**config.mk**
```make
export PLATFORM = ihp-sg13g2
export DESIGN_NAME = multicycle_control
export DESIGN_NICKNAME = d
export VERILOG_FILES = /design/src/rtl/multicycle_control.sv
export SDC_FILE = /design/constraint.sdc
export NUM_CORES = 1
export LEC_CHECK = 0
export BUFFER_PORTS_ARGS = -buffer_cell sg13g2_buf_1
export CORE_MARGIN = 24
export CORE_UTILIZATION = 45
export CTS_CLUSTER_DIAMETER = 60
export CTS_CLUSTER_SIZE = 5
export DETAILED_ROUTE_END_ITERATION = 10
export PLACE_DENSITY = 0.71
export SLEW_MARGIN = 20
export SYNTH_ARGS = -nofsm -noshare
export SYNTH_HDL_FRONTEND = slang
export SYNTH_SLANG_ARGS = --single-unit
export TNS_END_PERCENT = 10
```
**constraint.sdc**
```tcl
create_clock -name clk -period 3.7 [get_ports clk]
set_clock_uncertainty 0.15 [all_clocks]
set_input_delay 0.185 -clock clk [delete_from_list [all_inputs] [get_ports clk]]
set_output_delay 0.185 -clock clk [all_outputs]
set_load 0.05 [all_outputs]
```
**src/rtl/multicycle_control.sv**
```systemverilog
// Main control FSM for a multicycle RV32I datapath (lw, sw, R-type, I-type ALU, beq).
// Sequences fetch/decode/execute/memory/writeback, stalls on a memory ready
// handshake, and counts retired instructions.
//
// Ports:
//   clk, rst_n      clock (rising edge), asynchronous active-low reset
//   opcode[6:0]     instruction register opcode field, valid from DECODE onward
//   zero            ALU zero flag for the current cycle
//   mem_ready       memory completes the current read/write this cycle
//   pc_write        PC load enable
//   ir_write        IR / old-PC load enable
//   adr_src         memory address select (0 PC, 1 ALUOut)
//   mem_read        memory read request
//   mem_write       memory write request
//   reg_write       register file write enable
//   result_src[1:0] result select (00 ALUOut, 01 mem data, 10 ALU result)
//   alu_src_a[1:0]  ALU A select (00 PC, 01 old PC, 10 rs1)
//   alu_src_b[1:0]  ALU B select (00 rs2, 01 immediate, 10 constant 4)
//   alu_op[1:0]     to ALU control (00 add, 01 sub, 10 funct-decoded)
//   illegal_instr   high while trapped on an unsupported opcode
//   state[3:0]      current state code
//   instret         retired instruction count
module multicycle_control #(
  parameter int unsigned CNT_WIDTH = 32
) (
  input  logic                 clk,
  input  logic                 rst_n,
  input  logic [6:0]           opcode,
  input  logic                 zero,
  input  logic                 mem_ready,
  output logic                 pc_write,
  output logic                 ir_write,
  output logic                 adr_src,
  output logic                 mem_read,
  output logic                 mem_write,
  output logic                 reg_write,
  output logic [1:0]           result_src,
  output logic [1:0]           alu_src_a,
  output logic [1:0]           alu_src_b,
  output logic [1:0]           alu_op,
  output logic                 illegal_instr,
  output logic [3:0]           state,
  output logic [CNT_WIDTH-1:0] instret
);

  localparam logic [3:0] S_IDLE      = 4'd0;
  localparam logic [3:0] S_FETCH     = 4'd1;
  localparam logic [3:0] S_DECODE    = 4'd2;
  localparam logic [3:0] S_MEM_ADDR  = 4'd3;
  localparam logic [3:0] S_MEM_READ  = 4'd4;
  localparam logic [3:0] S_MEM_WB    = 4'd5;
  localparam logic [3:0] S_MEM_WRITE = 4'd6;
  localparam logic [3:0] S_EXEC_R    = 4'd7;
  localparam logic [3:0] S_EXEC_I    = 4'd8;
  localparam logic [3:0] S_ALU_WB    = 4'd9;
  localparam logic [3:0] S_BRANCH    = 4'd10;
  localparam logic [3:0] S_TRAP      = 4'd15;

  localparam logic [6:0] OP_LW     = 7'b0000011;
  localparam logic [6:0] OP_SW     = 7'b0100011;
  localparam logic [6:0] OP_R      = 7'b0110011;
  localparam logic [6:0] OP_I      = 7'b0010011;
  localparam logic [6:0] OP_BRANCH = 7'b1100011;

  logic [3:0]           state_q;
  logic [3:0]           state_d;
  logic [CNT_WIDTH-1:0] instret_q;
  logic                 retire_c;

  // State register
  always_ff @(posedge clk or negedge rst_n) begin
    if (!rst_n) state_q <= S_IDLE;
    else        state_q <= state_d;
  end

  // Next-state and Moore output decode; only FETCH/BRANCH strobes look at inputs
  always_comb begin
    state_d       = state_q;
    pc_write      = 1'b0;
    ir_write      = 1'b0;
    adr_src       = 1'b0;
    mem_read      = 1'b0;
    mem_write     = 1'b0;
    reg_write     = 1'b0;
    result_src    = 2'b00;
    alu_src_a     = 2'b00;
    alu_src_b     = 2'b00;
    alu_op        = 2'b00;
    illegal_instr = 1'b0;
    retire_c      = 1'b0;

    case (state_q)
      S_IDLE: state_d = S_FETCH;

      S_FETCH: begin
        mem_read   = 1'b1;
        alu_src_b  = 2'b10;
        result_src = 2'b10;
        ir_write   = mem_ready;
        pc_write   = mem_ready;
        if (mem_ready) state_d = S_DECODE;
      end

      S_DECODE: begin
        // Precompute branch target (old PC + imm) into ALUOut
        alu_src_a = 2'b01;
        alu_src_b = 2'b01;
        case (opcode)
          OP_LW, OP_SW: state_d = S_MEM_ADDR;
          OP_R:         state_d = S_EXEC_R;
          OP_I:         state_d = S_EXEC_I;
          OP_BRANCH:    state_d = S_BRANCH;
          default:      state_d = S_TRAP;
        endcase
      end

      S_MEM_ADDR: begin
        alu_src_a = 2'b10;
        alu_src_b = 2'b01;
        // opcode[5] separates store (1) from load (0)
        state_d   = opcode[5] ? S_MEM_WRITE : S_MEM_READ;
      end

      S_MEM_READ: begin
        mem_read = 1'b1;
        adr_src  = 1'b1;
        if (mem_ready) state_d = S_MEM_WB;
      end

      S_MEM_WB: begin
        result_src = 2'b01;
        reg_write  = 1'b1;
        retire_c   = 1'b1;
        state_d    = S_FETCH;
      end

      S_MEM_WRITE: begin
        mem_write = 1'b1;
        adr_src   = 1'b1;
        if (mem_ready) begin
          retire_c = 1'b1;
          state_d  = S_FETCH;
        end
      end

      S_EXEC_R: begin
        alu_src_a = 2'b10;
        alu_op    = 2'b10;
        state_d   = S_ALU_WB;
      end

      S_EXEC_I: begin
        alu_src_a = 2'b10;
        alu_src_b = 2'b01;
        alu_op    = 2'b10;
        state_d   = S_ALU_WB;
      end

      S_ALU_WB: begin
        reg_write = 1'b1;
        retire_c  = 1'b1;
        state_d   = S_FETCH;
      end

      S_BRANCH: begin
        alu_src_a = 2'b10;
        alu_op    = 2'b01;
        pc_write  = zero;
        retire_c  = 1'b1;
        state_d   = S_FETCH;
      end

      S_TRAP: begin
        illegal_instr = 1'b1;
        state_d       = S_TRAP;
      end

      default: state_d = S_IDLE;
    endcase
  end

  // Retired instruction counter, wraps naturally
  always_ff @(posedge clk or negedge rst_n) begin
    if (!rst_n)        instret_q <= '0;
    else if (retire_c) instret_q <= instret_q + CNT_WIDTH'(1);
  end

  assign state   = state_q;
  assign instret = instret_q;

endmodule

```
# Word-level counts from Yosys, hierarchy flattened
# Cells that the tools add are included.
# Widths: inputs -> output; s select.
# word_totals
register_bits	36
word_cells	52
# classes
n_addsub	1
n_eq_ne	19
muxes	19
reduce_logical	11
# ops
operator	count
$add 32x1->32 const B	1
$pmux 4 s8	1
$eq 4x3->1 const B	4
$eq 4x4->1 const B	4
$pmux 2 s2	4
$pmux 4 s4	1
$eq 7x6->1 const B	2
$mux 4	3
$reduce_or 2->1	5
$eq 4x2->1 const B	2
$reduce_or 4->1	2
$eq 7x2->1 const B	1
$eq 7x5->1 const B	1
$eq 7x7->1 const B	1
$mux 1	7
$ne 2x2->1 const B	3
$reduce_or 3->1	2
$eq 4x1->1 const B	1
$logic_not 4->1	1
$pmux 1 s2	2
$reduce_and 3->1	1
$mux 2	1

# Depth between registers and ports, before layout
# Gate-level depths: netlist (run 1).
# depth
ltp_word	4
depth_mapped	8

# Worst setup path after synthesis (run 1)
# No wires, ideal clock.
# synth_path
kind	flip-flop to output port
start	register state_q[1] (netlist: state[1])
end	output pc_write
t_arrival_ns	1.741
t_required_ns	3.365
path_slack_ns	1.624
stages_incl_launch_ff	6
n_path_buf	1
cell_sequence	dfrbpq_1 buf_8 nand2b_2 nor3_1 and2_1 a21o_1
# synth_between
elab_chain_cells	2
# synth_rtl
item	line	text
from (decl)	65	logic [3:0] state_q;
from (signal assigned)	73	else state_q <= state_d;
$eq 4x4->1 or $eq 4x1->1 (tied branches)	92	case (state_q)
$pmux 1 s2 (*)	92	
to (decl)	31	output logic pc_write,
# Every way passes the cells marked *; elsewhere a longest branch is shown, timed or not.

# Worst setup path after layout (run 1)
# layout_path
start	register state_q[0] (netlist: state[0])
end	register instret_q[19] (netlist: instret[19])
# layout_between
elab_chain_cells	3
# layout_rtl
item	line	text
$eq 4x4->1 or $eq 4x3->1 (tied branches)	92	
$reduce_or 3->1 (no line)	n/a	
$pmux 1 s2 (*)	92	
to (signal assigned)	185	else if (retire_c) instret_q <= instret_q + CNT_WIDTH'(1);
to (decl)	67	logic [CNT_WIDTH-1:0] instret_q;
# Marked as above.
# A chain may end at the register's enable or synchronous reset.

==> impl_metrics.toml, run 1 <==
[layout]
antenna-diode-count = 0
syn_to_final_growth_pct = 17.2
layout_commonest_cell = "buf_1"
multi_input_area_mm2 = 0.00148
final-seq-area_mm2 = 0.00176
nFillCells = 418
finalNetCount = 286
final_cell_mix = "buf_1, dfrbpq_1, nor2_1"
final_area_mm2 = 0.00402
drive_gt1_share_pct = 4.69

[hold_path]
hp-class = "flip-flop to flip-flop"
holdCritStartpoint = "instret[31]$_DFFE_PN0P_"

[logic_synthesis]
syn_area_mm2 = 0.00343
ys.flop_type = "dfrbpq_1"
synth_cells = 199
synth_cell_types = 27
syn-num-nets = 210
ys_seq_area_share_pct = 51.4
synth_area_per_cell_um2 = 17.2
yosysWarnings = 1
ys_ff_latch = 36

[sta]
worstMarginPinSlew_ns = 0.440
drv_fanout = 0
finalCritPeriodShare_pct = 55.8
drv_slew = 0
fin_ws_ns = 1.64
post-route-min-period_ns = 2.06
rsz0062_at_grt = "false"
relSlewSlack_pct = 82.5
hold_violations = 0
setup-tns-final_ns = 0
clock.fmax_mhz = 485
setup_violations = 0

[drt]
num_vias = 1500
viasPerCell = 5.42
wl_metal4_um = 77
wl_mm = 6.65
firstDrtPassIters = 4
wl_per_cell_um = 24.0
wl_metal2_mm = 3.79
wl_metal3_mm = 2.79
drt_iter0_markers = 85
antenna_left = 0
post-route-drc-count = 0

[setup_path]
r2r_start = "state[0]$_DFFE_PN0P_"
crit_required_ns = 3.63
cp_max_fo = 8
critical_path_arrival_ns = 2.00
worstSetupEndpointType = "flip-flop"
start_kind = "flip-flop"
critPathLaunch = "state[0]$_DFFE_PN0P_"
critical_path_class = "flip-flop to flip-flop"

[global_routing]
antenna_found_initial = 0
gr-total-overflow = 0
grt_pass1_vias = 1551
grt_first_pass_wirelength_mm = 10.4
grt_start_max_net_pins = 9
track_usage_pct = 5.22

[cts]
cts_tree = "done"
cts_setup_buffers = 0
clk_latency_ns = 0.22
cts.path.max_buffers = 2
cts_buffers = 9
path_clk_slew_ns = 0.04
cts_root_buf = "buf_4"
clock_sinks = 36
htreeDepth = 3

[floorplan]
die_x_um = 135
die_area_mm2 = 0.0183
core_area_mm2 = 0.00722
ios = 62
die_h_um = 135
nWellTaps = 0
start_util_pct = 47.5
rows = 22

[place]
place_worst_setup_slack_ns = 1.68
place_congestion = 0.513
place_area_mm2 = 0.00385
port_buffers = 61
place_hpwl_mm = 5.42

[outcome]
status = "finished clean"

[job]
drv_cap = 0

[power]
p_leak_uw = 0.212
power_density_mw_per_mm2 = 298
ir_worst_vdd_v = 0.00314
cells in the mapped netlist, types with 2 or more instances:
library cell  count  share of area (%)
dfrbpq_1         36                 51
nor2_1           22                4.7
xnor2_1          19                8.0
nand2_1          16                3.4
inv_1            15                2.4
nor3_1           14                3.7
xor2_1           14                5.9
nand3_1           9                2.4
nand4_1           8                2.5
o21ai_1           7                1.9
a21oi_1           5                1.3
nor4_1            5                1.6
a221oi_1          3                1.3
buf_1             3               0.63
nand2b_2          3                1.3
or2_1             3               0.79
a21o_1            2               0.74
and2_1            2               0.53
and3_1            2               0.74
and4_1            2               0.85
buf_2             2               0.53
buf_8             2                1.4
per-layer routing:
layer | up-vias | share of wire, % | track usage [%]
Metal1 | 856 | - | -
Metal2 | 629 | 57 | 13.9
Metal3 | 15 | 42 | 7.70
Metal4 | 0 | 1.2 | 0.0256
Metal5 | - | 0 | 0
registers in the layout (all words and copies together) (netlist names):
name and cells:
instret 32, state 4
per-stage QoR:
step | std cells | utilization (%) | hold slack (ns) | total power (uW)
after floorplan | 199 | - | 0.132 | 947
after global placement | 263 | 53.3 | 0.115 | 1030
after detailed placement | 263 | 53.3 | 0.117 | 1030
after CTS | 277 | 55.7 | 0.120 | 1210
after global routing | 277 | 55.7 | 0.139 | 1260
final | 277 | 55.7 | 0.125 | 1200
report_power, final:
| group | switching [uW] | internal, uW |
|---|---|---|
| clock | 85.0 | 92.2 |
| sequential | 35.7 | 576 |
| combinational | 308 | 102 |
area by class of cell:
| cell class | instances | area share [%] |
|---|---|---|
| sequential | 36 | 43.9 |
| multi-input combinational | 140 | 36.9 |
| timing repair buffer | 73 | 13.4 |
| clock buffer | 9 | 3.25 |
| inverter | 15 | 2.03 |
| clock inverter | 4 | 0.542 |
critical path: stages, from the launching register on:
cell and delay (ns):
dfrbpq_1 0.21, buf_1 0.16, nand2b_2 0.09, a221oi_1 0.40, nand4_1 0.40, buf_1 0.23
nor4_2 0.14, xor2_1 0.15
repair_timing:
action                                 4_1_cts  5_1_grt
endpoints found under the hold margin        1        0
hold buffers                                 1        0
resized for setup                            0        0
final timing paths:
path / endpoint / slack, ns / depth (start not counted)
worst min-delay path: instret[31]$_DFFE_PN0P_ / 0.12 / 1
max in group asynchronous: state[2]$_DFFE_PN0P_ / 2.53 / 4
worst min register to register: instret[31]$_DFFE_PN0P_ / 0.12 / 1
worst max-delay path: instret[19]$_DFFE_PN0P_ / 1.64 / 7
min in group asynchronous: instret[31]$_DFFE_PN0P_ / 0.36 / 2
worst max register to register: instret[19]$_DFFE_PN0P_ / 1.64 / 7
cell families (layout without fill, tap and decap cells):
logic type	after synthesis	in the layout	share of synthesized area, %
simple gates	89	89	23.8
xor+xnor	33	33	14.0
buf+inv	23	101	5.34
flops	36	36	51.4
compound gates	18	18	5.50
Note: power is estimated with default switching activity, not from simulation.
==> inputs of run 2 (changes only) <==
- clock period: 3.7 -> 2 ns (I/O delays scaled with it)
==> impl_metrics.toml, run 2 (synthesis results as in run 1) <==
[floorplan]
core_area_mm2 = 0.00722
ios = 62
die_x_um = 135
start_util_pct = 47.5
nWellTaps = 0
rows = 22
die_h_um = 135
die_area_mm2 = 0.0183

[sta]
worstMarginPinSlew_ns = 0.290
drv_slew = 0
finalCritPeriodShare_pct = 83.4
hold_violations = 0
setup_violations = 0
post-route-min-period_ns = 1.67
setup-tns-final_ns = 0
drv_fanout = 0
relSlewSlack_pct = 88.4
rsz0062_at_grt = "false"
clock.fmax_mhz = 600

[global_routing]
track_usage_pct = 5.28
grt_use_metal4_pct = 0
grt_busiest_layer = "Metal2"
grt_start_max_net_pins = 9
antenna_found_initial = 0
grt_first_pass_wirelength_mm = 10.5
gr-total-overflow = 0
grtUsagemetal2_pct = 14.1
grt_pass1_vias = 1590
gr-usage-metal3_pct = 7.80

[setup_path]
critical_path_class = "flip-flop to flip-flop"
cp_cell_sequence = "nand2b_2 > a221oi_1 > nand4_1 > buf_1 > nor3_1 > xnor2_1"
path_buf_inv = 1
crit_required_ns = 1.94
start_kind = "flip-flop"
critical_path_arrival_ns = 1.61
cpMaxStageDelayCell = "nand4_1"
max_stage_delay_ns = 0.32
cp_top_family = "simple AND/OR/NAND/NOR gates"
cp_max_fo = 7
worstSetupEndpointType = "flip-flop"

[cts]
cts_buffers = 9
cts.path.max_buffers = 2
cts_root_buf = "buf_4"
ctsResizeCount = 0
clock_sinks = 36
cts_setup_buffers = 0
htreeDepth = 3
clk_latency_ns = 0.22
path_clk_slew_ns = 0.04
holdBufCountCts = 0
cts_tree = "done"

[hold_path]
hp-class = "input port to flip-flop"

[layout]
final_cell_mix = "buf_1, dfrbpq_1, nor2_1"
final_area_mm2 = 0.00402
nFillCells = 438
largest_reg_flops = 32
multi_input_area_mm2 = 0.00148
final-seq-area_mm2 = 0.00176
syn_to_final_growth_pct = 17.1
layout_commonest_cell = "buf_1"
antenna-diode-count = 0
drive_gt1_share_pct = 4.68
finalNetCount = 287

[place]
place_area_mm2 = 0.00387
port_buffers = 61
place_hpwl_mm = 5.53
place_congestion = 0.506

[power]
p_leak_uw = 0.210
ir_worst_vdd_v = 0.00505
total_power_uw = 2220
power_density_mw_per_mm2 = 553

[drt]
firstDrtPassIters = 4
wl_per_cell_um = 24.2
wl_mm = 6.73
viasPerCell = 5.48
num_vias = 1523
drt_iter0_markers = 107
antenna_left = 0
post-route-drc-count = 0

[job]
drv_cap = 0

[outcome]
status = "finished clean"
run 2: cell count changes in the layout (fill, tap and decap cells not counted):
cell,before,now
buf_1,72,74
dlygate4sd3_1,1,0
run 2: worst paths after layout:
path	end	cells past startpoint	slack, ns	startpoint
worst max register to register	instret[18]$_DFFE_PN0P_	6	0.33	state[3]$_DFFE_PN0P_
min in group asynchronous	instret[0]$_DFFE_PN0P_	1	0.07	rst_n
worst min-delay path	state[0]$_DFFE_PN0P_	3	0.05	mem_ready
worst max-delay path	instret[18]$_DFFE_PN0P_	6	0.33	state[3]$_DFFE_PN0P_
max in group asynchronous	instret[15]$_DFFE_PN0P_	3	1.15	rst_n
worst min register to register	instret[31]$_DFFE_PN0P_	1	0.13	instret[31]$_DFFE_PN0P_
run 2: final cells by class:
cell class              count  share of cell area, %
inverters                  15                   2.03
clock buffers               9                   3.25
multi-input cells         140                   36.9
flip-flops and latches     36                   43.9
clock inverters             4                  0.542
repair buffers             74                   13.4
run 2: power by group:
group | internal [uW] | switching, uW
clock | 170 | 159
sequential | 1060 | 67.5
combinational | 192 | 571
total | 1430 | 797
run 2: metrics by stage:
stage	util, %	instances	hold slack, ns	setup WS, ns
after floorplan	-	199	0.0470	0.00907
after global placement	53.5	265	0.116	0.404
after detailed placement	53.5	265	0.117	0.336
after CTS	55.6	278	0.0354	0.318
after global routing	55.6	278	0.0656	0.137
final	55.6	278	0.0498	0.333
run 2: layer usage:
layer / wire length (um) / part of all wire [%]
Metal2: 3830 / 57
Metal3: 2830 / 42
Metal4: 66 / 0.98
Metal5: 0 / 0
run 2: worst reg2reg max path, stage delays in order, from the launching register on:
cell and delay, ns:
dfrbpq_1 0.23, nand2b_2 0.17, a221oi_1 0.21, nand4_1 0.32, buf_1 0.21, nor3_1 0.14
xnor2_1 0.12
